$ cat config.mk
export PLATFORM = asap7
export DESIGN_NAME = pc_fetch_ctrl
export DESIGN_NICKNAME = d
export VERILOG_FILES = /design/src/rtl/fetch_pkg.sv /design/src/rtl/pc_next_mux.sv /design/src/rtl/pc_fetch_ctrl.sv
export SDC_FILE = /design/constraint.sdc
export NUM_CORES = 1
export LEC_CHECK = 0
export ABC_AREA = 1
export BUFFER_PORTS_ARGS = -buffer_cell BUFx2_ASAP7_75t_R
export CAP_MARGIN = 20
export CELL_PAD_IN_SITES_DETAIL_PLACEMENT = 1
export CELL_PAD_IN_SITES_GLOBAL_PLACEMENT = 1
export CORE_MARGIN = 1
export CORE_UTILIZATION = 30
export CORNER = TC
export DETAILED_ROUTE_END_ITERATION = 16
export PLACE_DENSITY_LB_ADDON = 0.1
export SLEW_MARGIN = 20
export SYNTH_ARGS = -nofsm -noshare
export SYNTH_HDL_FRONTEND = slang
export SYNTH_SLANG_ARGS = --single-unit
$ cat constraint.sdc
# times in ps, capacitances in fF
create_clock -name clk -period 330 [get_ports clk]
set_clock_uncertainty 5 [all_clocks]
set_input_delay 66 -clock clk [delete_from_list [all_inputs] [get_ports clk]]
set_output_delay 66 -clock clk [all_outputs]
set_load 10 [all_outputs]
$ cat src/rtl/fetch_pkg.sv
// Shared definitions for the stage-1 fetch sequencer.
//   fetch_state_e : sequencer states (REQ, WAIT, HOLD, FAULT)
//   pc_sel_e      : next-PC source chosen by pc_next_mux
//   FETCH_ILEN    : default byte increment for sequential fetch
//   ALIGN_MASK    : low PC bits that must be zero for a legal fetch target
package fetch_pkg;

    typedef enum logic [1:0] {
        REQ   = 2'd0,
        WAIT  = 2'd1,
        HOLD  = 2'd2,
        FAULT = 2'd3
    } fetch_state_e;

    typedef enum logic [1:0] {
        SEL_SEQ   = 2'd0,
        SEL_REDIR = 2'd1,
        SEL_TRAP  = 2'd2,
        SEL_HOLD  = 2'd3
    } pc_sel_e;

    localparam int         FETCH_ILEN = 4;
    localparam logic [1:0] ALIGN_MASK = 2'b11;

endpackage

$ cat src/rtl/pc_next_mux.sv
// Next-PC priority select plus misalignment check (purely combinational).
// Priority: trap > redirect > sequential advance > hold current pc.
// Ports:
//   pc              : current program counter
//   advance         : a response is being accepted, step pc by ILEN
//   redirect_valid  : EX-stage branch/jump taken (already gated by caller)
//   redirect_target : redirect PC
//   trap_valid      : trap entry
//   trap_vector     : trap handler PC
//   sel             : chosen source (pc_sel_e encoding)
//   next_pc         : selected next PC
//   misaligned      : a redirect/trap target has non-zero low bits
module pc_next_mux
    import fetch_pkg::*;
#(
    parameter int N    = 32,
    parameter int ILEN = FETCH_ILEN
) (
    input  logic [N-1:0] pc,
    input  logic         advance,
    input  logic         redirect_valid,
    input  logic [N-1:0] redirect_target,
    input  logic         trap_valid,
    input  logic [N-1:0] trap_vector,
    output logic [1:0]   sel,
    output logic [N-1:0] next_pc,
    output logic         misaligned
);

    pc_sel_e sel_e;

    always_comb begin
        sel_e   = SEL_HOLD;
        next_pc = pc;
        if (trap_valid) begin
            sel_e   = SEL_TRAP;
            next_pc = trap_vector;
        end else if (redirect_valid) begin
            sel_e   = SEL_REDIR;
            next_pc = redirect_target;
        end else if (advance) begin
            sel_e   = SEL_SEQ;
            next_pc = pc + N'(ILEN);   // wraps modulo 2^N by width
        end
    end

    assign sel        = sel_e;
    assign misaligned = ((sel_e == SEL_TRAP) || (sel_e == SEL_REDIR)) &&
                        ((next_pc[1:0] & ALIGN_MASK) != 2'b00);

endmodule

$ cat src/rtl/pc_fetch_ctrl.sv
// Stage-1 fetch sequencer: owns the PC, runs a single-outstanding
// request/grant/response handshake to instruction memory and presents
// fetched instructions to decode with valid/stall flow control.
// Ports:
//   clk, rst                        : clock, async active-high reset
//   stall_i                         : decode cannot accept this cycle
//   redirect_valid/redirect_target  : EX branch/jump redirect
//   trap_valid/trap_vector          : trap entry (beats redirect)
//   imem_req/imem_addr              : request out, address = pc
//   imem_gnt                        : request accepted this cycle
//   imem_rvalid/imem_rdata          : response
//   if_valid/if_pc/if_instr         : instruction presented to decode
//   fetch_fault                     : one-cycle pulse on misaligned target
module pc_fetch_ctrl
    import fetch_pkg::*;
#(
    parameter int           N         = 32,
    parameter logic [N-1:0] BOOT_ADDR = '0,
    parameter int           ILEN      = FETCH_ILEN
) (
    input  logic         clk,
    input  logic         rst,
    input  logic         stall_i,
    input  logic         redirect_valid,
    input  logic [N-1:0] redirect_target,
    input  logic         trap_valid,
    input  logic [N-1:0] trap_vector,
    output logic         imem_req,
    output logic [N-1:0] imem_addr,
    input  logic         imem_gnt,
    input  logic         imem_rvalid,
    input  logic [31:0]  imem_rdata,
    output logic         if_valid,
    output logic [N-1:0] if_pc,
    output logic [31:0]  if_instr,
    output logic         fetch_fault
);

    fetch_state_e state, state_n;
    logic [N-1:0] pc, pc_n, if_pc_n, next_pc;
    logic [31:0]  instr_n;
    logic         kill, kill_n, req_n, vld_n, fault_n;
    logic [1:0]   sel;
    logic         misaligned, take, gnt_ok, held, advance, redir_ok;

    assign gnt_ok   = imem_req & imem_gnt;
    // decode still owns the current if_* contents after this cycle
    assign held     = if_valid & stall_i;
    // in FAULT only a trap may restart fetch, so redirects are ignored there
    assign redir_ok = redirect_valid & (state != FAULT);
    assign advance  = (state == WAIT) & imem_rvalid & ~kill & ~held;
    assign take     = (sel == SEL_REDIR) | (sel == SEL_TRAP);
    assign imem_addr = pc;

    pc_next_mux #(.N(N), .ILEN(ILEN)) u_mux (
        .pc              (pc),
        .advance         (advance),
        .redirect_valid  (redir_ok),
        .redirect_target (redirect_target),
        .trap_valid      (trap_valid),
        .trap_vector     (trap_vector),
        .sel             (sel),
        .next_pc         (next_pc),
        .misaligned      (misaligned)
    );

    always_comb begin
        state_n = state;
        pc_n    = pc;
        kill_n  = kill;
        req_n   = 1'b0;
        vld_n   = held;          // accepted instructions drop out by default
        if_pc_n = if_pc;
        instr_n = if_instr;
        fault_n = 1'b0;
        if (take && misaligned) begin
            state_n = FAULT;
            kill_n  = 1'b0;
            vld_n   = 1'b0;
            fault_n = 1'b1;
        end else if (take) begin
            pc_n    = next_pc;
            vld_n   = 1'b0;
            state_n = REQ;
            req_n   = 1'b1;
            kill_n  = 1'b0;
            // a request already accepted by memory still owes a response:
            // wait for it and throw it away
            if ((state == REQ && gnt_ok) || (state == WAIT && !imem_rvalid)) begin
                state_n = WAIT;
                req_n   = 1'b0;
                kill_n  = 1'b1;
            end
        end else begin
            case (state)
                REQ: begin
                    if (gnt_ok) state_n = WAIT;
                    else        req_n   = 1'b1;
                end
                WAIT: begin
                    if (imem_rvalid) begin
                        if (kill) begin
                            kill_n  = 1'b0;
                            state_n = REQ;
                            req_n   = 1'b1;
                        end else if (held) begin
                            // previous instruction still stalled in decode:
                            // drop this response, pc unchanged, re-fetch later
                            state_n = HOLD;
                        end else begin
                            instr_n = imem_rdata;
                            if_pc_n = pc;
                            vld_n   = 1'b1;
                            pc_n    = next_pc;
                            if (stall_i) begin
                                state_n = HOLD;
                            end else begin
                                state_n = REQ;
                                req_n   = 1'b1;
                            end
                        end
                    end
                end
                HOLD: begin
                    if (!stall_i) begin
                        state_n = REQ;
                        req_n   = 1'b1;
                    end
                end
                FAULT: begin
                    state_n = FAULT;
                end
                default: state_n = REQ;
            endcase
        end
    end

    always_ff @(posedge clk or posedge rst) begin
        if (rst) begin
            state       <= REQ;
            pc          <= BOOT_ADDR;
            kill        <= 1'b0;
            imem_req    <= 1'b0;
            if_valid    <= 1'b0;
            if_pc       <= '0;
            if_instr    <= '0;
            fetch_fault <= 1'b0;
        end else begin
            state       <= state_n;
            pc          <= pc_n;
            kill        <= kill_n;
            imem_req    <= req_n;
            if_valid    <= vld_n;
            if_pc       <= if_pc_n;
            if_instr    <= instr_n;
            fetch_fault <= fault_n;
        end
    end

endmodule
Yosys cells after proc, flatten, opt, wreduce, memory -nomap -nowiden
Index checks and enable logic that the tools add are counted.
- memories: 0
- RAM bits: 0
- output and inout bits: 99
- bits in read-only memories: 0
- bits of input ports: 103
- bits in latches: 0
- register bits after elaboration: 102
- reductions and logical operators: 17
- $lt $le $gt $ge: 0
- multiplexer cells: 41
- bitwise operators: 11
- eq/ne operators: 11
- shift-type cells: 0
- div/mod/pow operators: 0
- $mul: 0
- add/subtract/negate cells: 1
- operators by type and width (kind ; number):
    $mux 32 ; 8
    $add 32x3->32 const B ; 1
    $mux 2 ; 11
    $mux 1 ; 20
    $ne 4x4->1 const B ; 3
    $pmux 2 s4 ; 1
    $and 1x1->1 ; 6
    $eq 2x2->1 const B ; 3
    $reduce_and 6->1 ; 1
    $reduce_bool 2->1 ; 3
    $reduce_bool 3->1 ; 2
    $reduce_and 5->1 ; 1
    $eq 2x1->1 const B ; 2
    $logic_and 1x1->1 ; 4
    $ne 2x2->1 const B ; 2
    $not 1->1 ; 4
    $pmux 1 s3 ; 1
    $reduce_and 3->1 ; 1
    $logic_not 2->1 ; 1
    $logic_or 1x1->1 ; 2
    $ne 2x1->1 const B ; 1
    $reduce_and 2->1 ; 1
    $logic_not 1->1 ; 1
    $or 1x1->1 ; 1

Depth between registers and ports, before layout
- word-level depth: 13
- gate-level depth with buffers: 11
- depth with buffers taken out: 9

By module
A second synthesis with hierarchy kept.
- cells, all modules: 818
- area, all modules: 104.305 sq um
- modules (own cells, without submodules) (module ; instances ; area each (sq um) ; cells an instance):
    pc_fetch_ctrl ; 1 ; 72.871 ; 499
    pc_next_mux ; 1 ; 31.434 ; 319

Worst setup path after synthesis
Ideal clock, no wire load.
- kind: reg2reg
- from: register pc[4], in the netlist imem_addr[4]
- to: register pc[20], in the netlist imem_addr[20]
- library setup time: 26.5 ps
- clock period less this slack: 341.7 ps
- cell stages (with the launch flop): 9
- path slack: -11.7 ps
- data arrival time: 310.2 ps
- data required time: 298.5 ps
- cells stage by stage: DFFASRHQNx1 -> INVx1 -> NAND2x1 -> NOR2x1 -> NAND2x1 -> NOR2x1 -> OAI21x1 -> NAND2x1 -> AOI21x1
- word-level cells in the longest chain between the ends: 9
- RTL lines (item ; line ; source):
    start: declaration ; pc_fetch_ctrl.sv:40 ; logic [N-1:0] pc, pc_n, if_pc_n, next_pc;
    start signal: assignment ; pc_fetch_ctrl.sv:150 ; pc <= pc_n;
    $add 32x3->32 (*) ; pc_next_mux.sv:43 ; next_pc = pc + N'(ILEN);
    $mux 32 (*) ; pc_next_mux.sv:41 ; end else if (advance) begin
    $mux 32 (*) ; pc_next_mux.sv:38 ; end else if (redirect_valid) begin
    $mux 32 (*) ; pc_next_mux.sv:35 ; if (trap_valid) begin
    $mux 32 ; pc_fetch_ctrl.sv:106 ; end else if (held) begin
    $mux 32 ; pc_fetch_ctrl.sv:102 ; if (kill) begin
    $mux 32 ; pc_fetch_ctrl.sv:101 ; if (imem_rvalid) begin
    $mux 32 ; pc_fetch_ctrl.sv:95 ; case (state)
    $mux 32 (*) ; pc_fetch_ctrl.sv:81 ; end else if (take) begin
Every way passes the cells marked *; elsewhere a longest branch is shown, timed or not. The select of a mux whose other input is x is not followed.
A chain may end at the register's enable or synchronous reset.

Worst setup path after layout
- from: register state[1]
- to: register if_instr[0]
- word-level cells in the longest chain between the ends: 13
- elaborated cells between the ends (all ways): 22
- RTL lines (item ; line ; source):
    start: declaration ; pc_fetch_ctrl.sv:39 ; fetch_state_e state, state_n;
    start signal: assignment ; pc_fetch_ctrl.sv:149 ; state <= state_n;
    $eq 2x1->1 ; pc_fetch_ctrl.sv:51, pc_fetch_ctrl.sv:95 ;
    $and 1x1->1 (3 in a row) ; pc_fetch_ctrl.sv:51 ; assign advance = (state == WAIT) & imem_rvalid & ~kill & ~held;
    $mux 2 ; pc_next_mux.sv:41 ;
    $mux 2 ; pc_next_mux.sv:38 ;
    $mux 2 ; pc_next_mux.sv:35 ;
    $eq 2x2->1 or $eq 2x1->1 (tied branches) ; pc_next_mux.sv:48, pc_fetch_ctrl.sv:52 ;
    $logic_or 1x1->1 ; pc_next_mux.sv:48 ; assign misaligned = ((sel_e == SEL_TRAP) || (sel_e == SEL_REDIR)) &&
    $logic_and 1x1->1 ; pc_next_mux.sv:48 ;
    $logic_and 1x1->1 ; pc_fetch_ctrl.sv:76 ; if (take && misaligned) begin
    $not 1->1 (no source line) ; - ;
    $reduce_and 6->1 (no source line) (*) ; - ;
    end signal: assignment ; pc_fetch_ctrl.sv:155 ; if_instr <= instr_n;
    end: declaration ; pc_fetch_ctrl.sv:35 ; output logic [31:0] if_instr,
Every way passes the cells marked *; elsewhere a longest branch is shown, timed or not.

==> flow_summary.ini <==
[status]
status = completed

[final_layout]
final_area_sq_um = 123
fin_nets = 1187
finalNonFillerCells = 1219
syn_to_final_growth_pct = 28.7
fin_util = 0.394
n_antenna_cell = 0
final_layout_size_suffix_gt1_frac = 0.335

[die]
start_util = 0.306
die_y_microns = 19.9
dieArea_sq_um = 394
io_pins = 202
rows = 65
die_x_microns = 19.9
coreArea_sq_um = 313

[route]
post_drt_wl_per_cell_microns = 2.27
dr.pass1.iters = 3
vias_per_cell = 6.26
ant_nets = 0
drtIter0Drc = 81
drcViolationCount = 0
vias = 7629
wl_mm = 2.76

[worst_hold_path]
hp-start = imem_rdata[20]
hp-class = in -> reg

[placement]
place.port_buffers = 201
pre_cts_slack_ps = -2.31
place_area_sq_um = 120
dp_hpwl_mm = 2.20
gp_congestion = 0.552
dp.cells = 1196

[pwr]
combPwrFrac = 0.650
power_switching_mw = 1.44
power_density_mw_per_mm2 = 21400
internal-power_mw = 1.20
clkPwrFrac = 0.084
sequentialPowerShare = 0.265
peakVddDrop_v = 0.00327
leakage_nw = 85.5
p_sw_frac = 0.545

[worst_setup_path]
worst_path_most_repeated_cell = BUFx3
worstPathArrival_ps = 364
critPathMaxStageDelay_ps = 81
cp-end-kind = flop
r2r-start = state[1]$_DFFE_PP0P_
critPathLaunch = state[1]$_DFFE_PP0P_
worstSetupPathType = reg -> reg
cp-start-kind = flop
crit_fanout = 13
required_ps = 377
worstPathCellList = BUFx3 -> AND3x1 -> NAND2x1 -> OR3x1 -> BUFx6f -> INVx1 -> BUFx3 -> AO21x1
cpMaxStageDelayCell = DFFASRHQNx1

[global_routing]
grt_pass1_vias = 7639
grtUsageTotal = 0.0868
grt_max_degree = 35
grt_overflow = 0
grt_first_pass_wirelength_mm = 4.19

[yosys]
synth_largest_area_cell = DFFASRHQNx1
ys_seq_area_frac = 0.404
synthFlopType = DFFASRHQNx1
synth_compound_area_frac = 0.281
netlist.area_leader.share = 0.404
synthTopCellsByCount = INVx1, DFFASRHQNx1, NOR2x1
synth_comb_area_leader = compound AO/OA/AOI/OAI gates
synth_seq_cells = 102
syn_inst = 756
synth.most_common_cell = INVx1
synthAdderAreaFrac = 0
yosys.area_share.simple = 0.221
synthXorXnorAreaFrac = 0.00168
synth.area.top_cells = DFFASRHQNx1, OAI21x1, NOR2x1
synthDistinctLibCells = 29
yosysWarnings = 1
syn_area_sq_um = 95.6
ys_async_sr_fraction = 1.00
avgSynthCellArea_sq_um = 0.127

[timing]
final.min_clock_period_ps = 317
rsz0062_at_grt = no
fmax_mhz = 3150
setup_viol = 0
setup_slack_ps = 12.9
hold_viol = 0
worst-slew-pin-transition_ps = 92.3
fin_setup_tns_ps = 0
finalCritPeriodShare = 0.961
maxSlewHeadroom = 0.712
slew_viol_final = 0

[clocking]
clock_latency_ps = 70
path_clk_slew_ps = 33
htree_levels = 3
cts_root_buf = BUFx4
cts.path.max_buffers = 2
cts_num_sinks = 102
cts_tree = built
cts_made_buffers = 9

[job]
drv_cap = 0
[cells by family after synthesis]
family | count (synthesis)
other | 1
DFF | 102
and+or+nand+nor | 234
buffers and inverters | 167
xor gates and xnor gates | 1
AOI/OAI and AO/OA | 251
[routing by layer]
layer | wire, microns | part of all wire | up-vias | track usage
M4 | 240 | 0.087 | 114 | 0.0300
M7 | 0 | 0 | - | 0
M5 | 123 | 0.045 | 0 | 0.0240
M3 | 1250 | 0.45 | 358 | 0.167
M2 | 1150 | 0.42 | 4211 | 0.204
M6 | 0 | 0 | 0 | 0
M1 | - | - | 2946 | -
[power by group through the flow]
stage / Sequential [mW] / Clock (mW) / Combinational, mW
after floorplan: 0.692 / 0 / 1.39
after global placement: 0.717 / 0 / 1.71
after detailed placement: 0.719 / 0 / 1.71
after CTS: 0.706 / 0.229 / 1.72
after global routing: 0.713 / 0.240 / 1.79
final: 0.701 / 0.223 / 1.72
[layout make-up]
type / instances / area (sq um)
Clock inverter: 3 / 0.510
Sequential cell: 102 / 38.7
Timing Repair Buffer: 254 / 20.1
Fill cell: 2073 / 190
Multi-Input combinational cell: 486 / 48.3
Tap cell: 130 / 3.79
Tie cell: 102 / 4.46
Clock buffer: 13 / 1.55
Inverter: 129 / 5.80
[stage by stage]
stage               power (mW)  hold WS [ps]
floorplan                 2.08          67.8
global placement          2.43          64.9
detailed placement        2.43          65.2
CTS                       2.66          2.53
global route              2.74        0.0895
finish                    2.64          6.41
[layout by cell type, fill, tap and decap left out, types with 2 or more instances in the layout]
cell / count
BUFx2: 205
INVx1: 123
DFFASRHQNx1: 102
TIEHIx1: 102
NOR2x1: 90
AO21x1: 89
OAI21x1: 76
AND2x2: 64
AOI21x1: 58
NAND2x1: 52
BUFx3: 36
OA21x2: 15
BUFx6f: 14
AOI22x1: 9
BUFx4: 9
AND3x1: 6
NOR3x1: 5
AND4x1: 5
NAND2x2: 4
OR2x2: 4
INVx3: 4
OR3x1: 2
INVx2: 2
INVx4: 2
OAI22x1: 2
BUFx8: 2
[registers in the layout, summed over array words and instances (netlist names)]
name         cells
if_instr        32
fetch_fault      1
if_pc           32
kill             1
if_valid         1
state            2
imem_addr       32
imem_req         1
[path summary, 6_finish.rpt]
path / endpoint / slack (ps) / cells after the start
max in group asynchronous: if_pc[26]$_DFFE_PP0P_ / 213 / 4
worst min-delay path: if_instr[20]$_DFFE_PP0P_ / 6 / 2
worst max-delay path: if_instr[0]$_DFFE_PP0P_ / 13 / 8
worst max register to register: if_instr[0]$_DFFE_PP0P_ / 13 / 8
min in group asynchronous: if_instr[3]$_DFFE_PP0P_ / 17 / 3
worst min register to register: if_pc[30]$_DFFE_PP0P_ / 63 / 2
[worst max-delay path: cells and delay by family, from the launching register on]
family / cells / cell delay (ps)
and+or+nand+nor: 3 / 81
AOI/OAI and AO/OA: 1 / 24
DFF: 1 / 81
buffers and inverters: 4 / 102
[repair_timing]
item	4_1_cts	5_1_grt
setup buffers	1	3
endpoints found under the hold margin	11	2
hold buffers	1	2
pin swaps	1	0
endpoints found under the setup margin	54	48
resized for setup	0	3
Note: power is estimated with default switching activity, not from simulation.
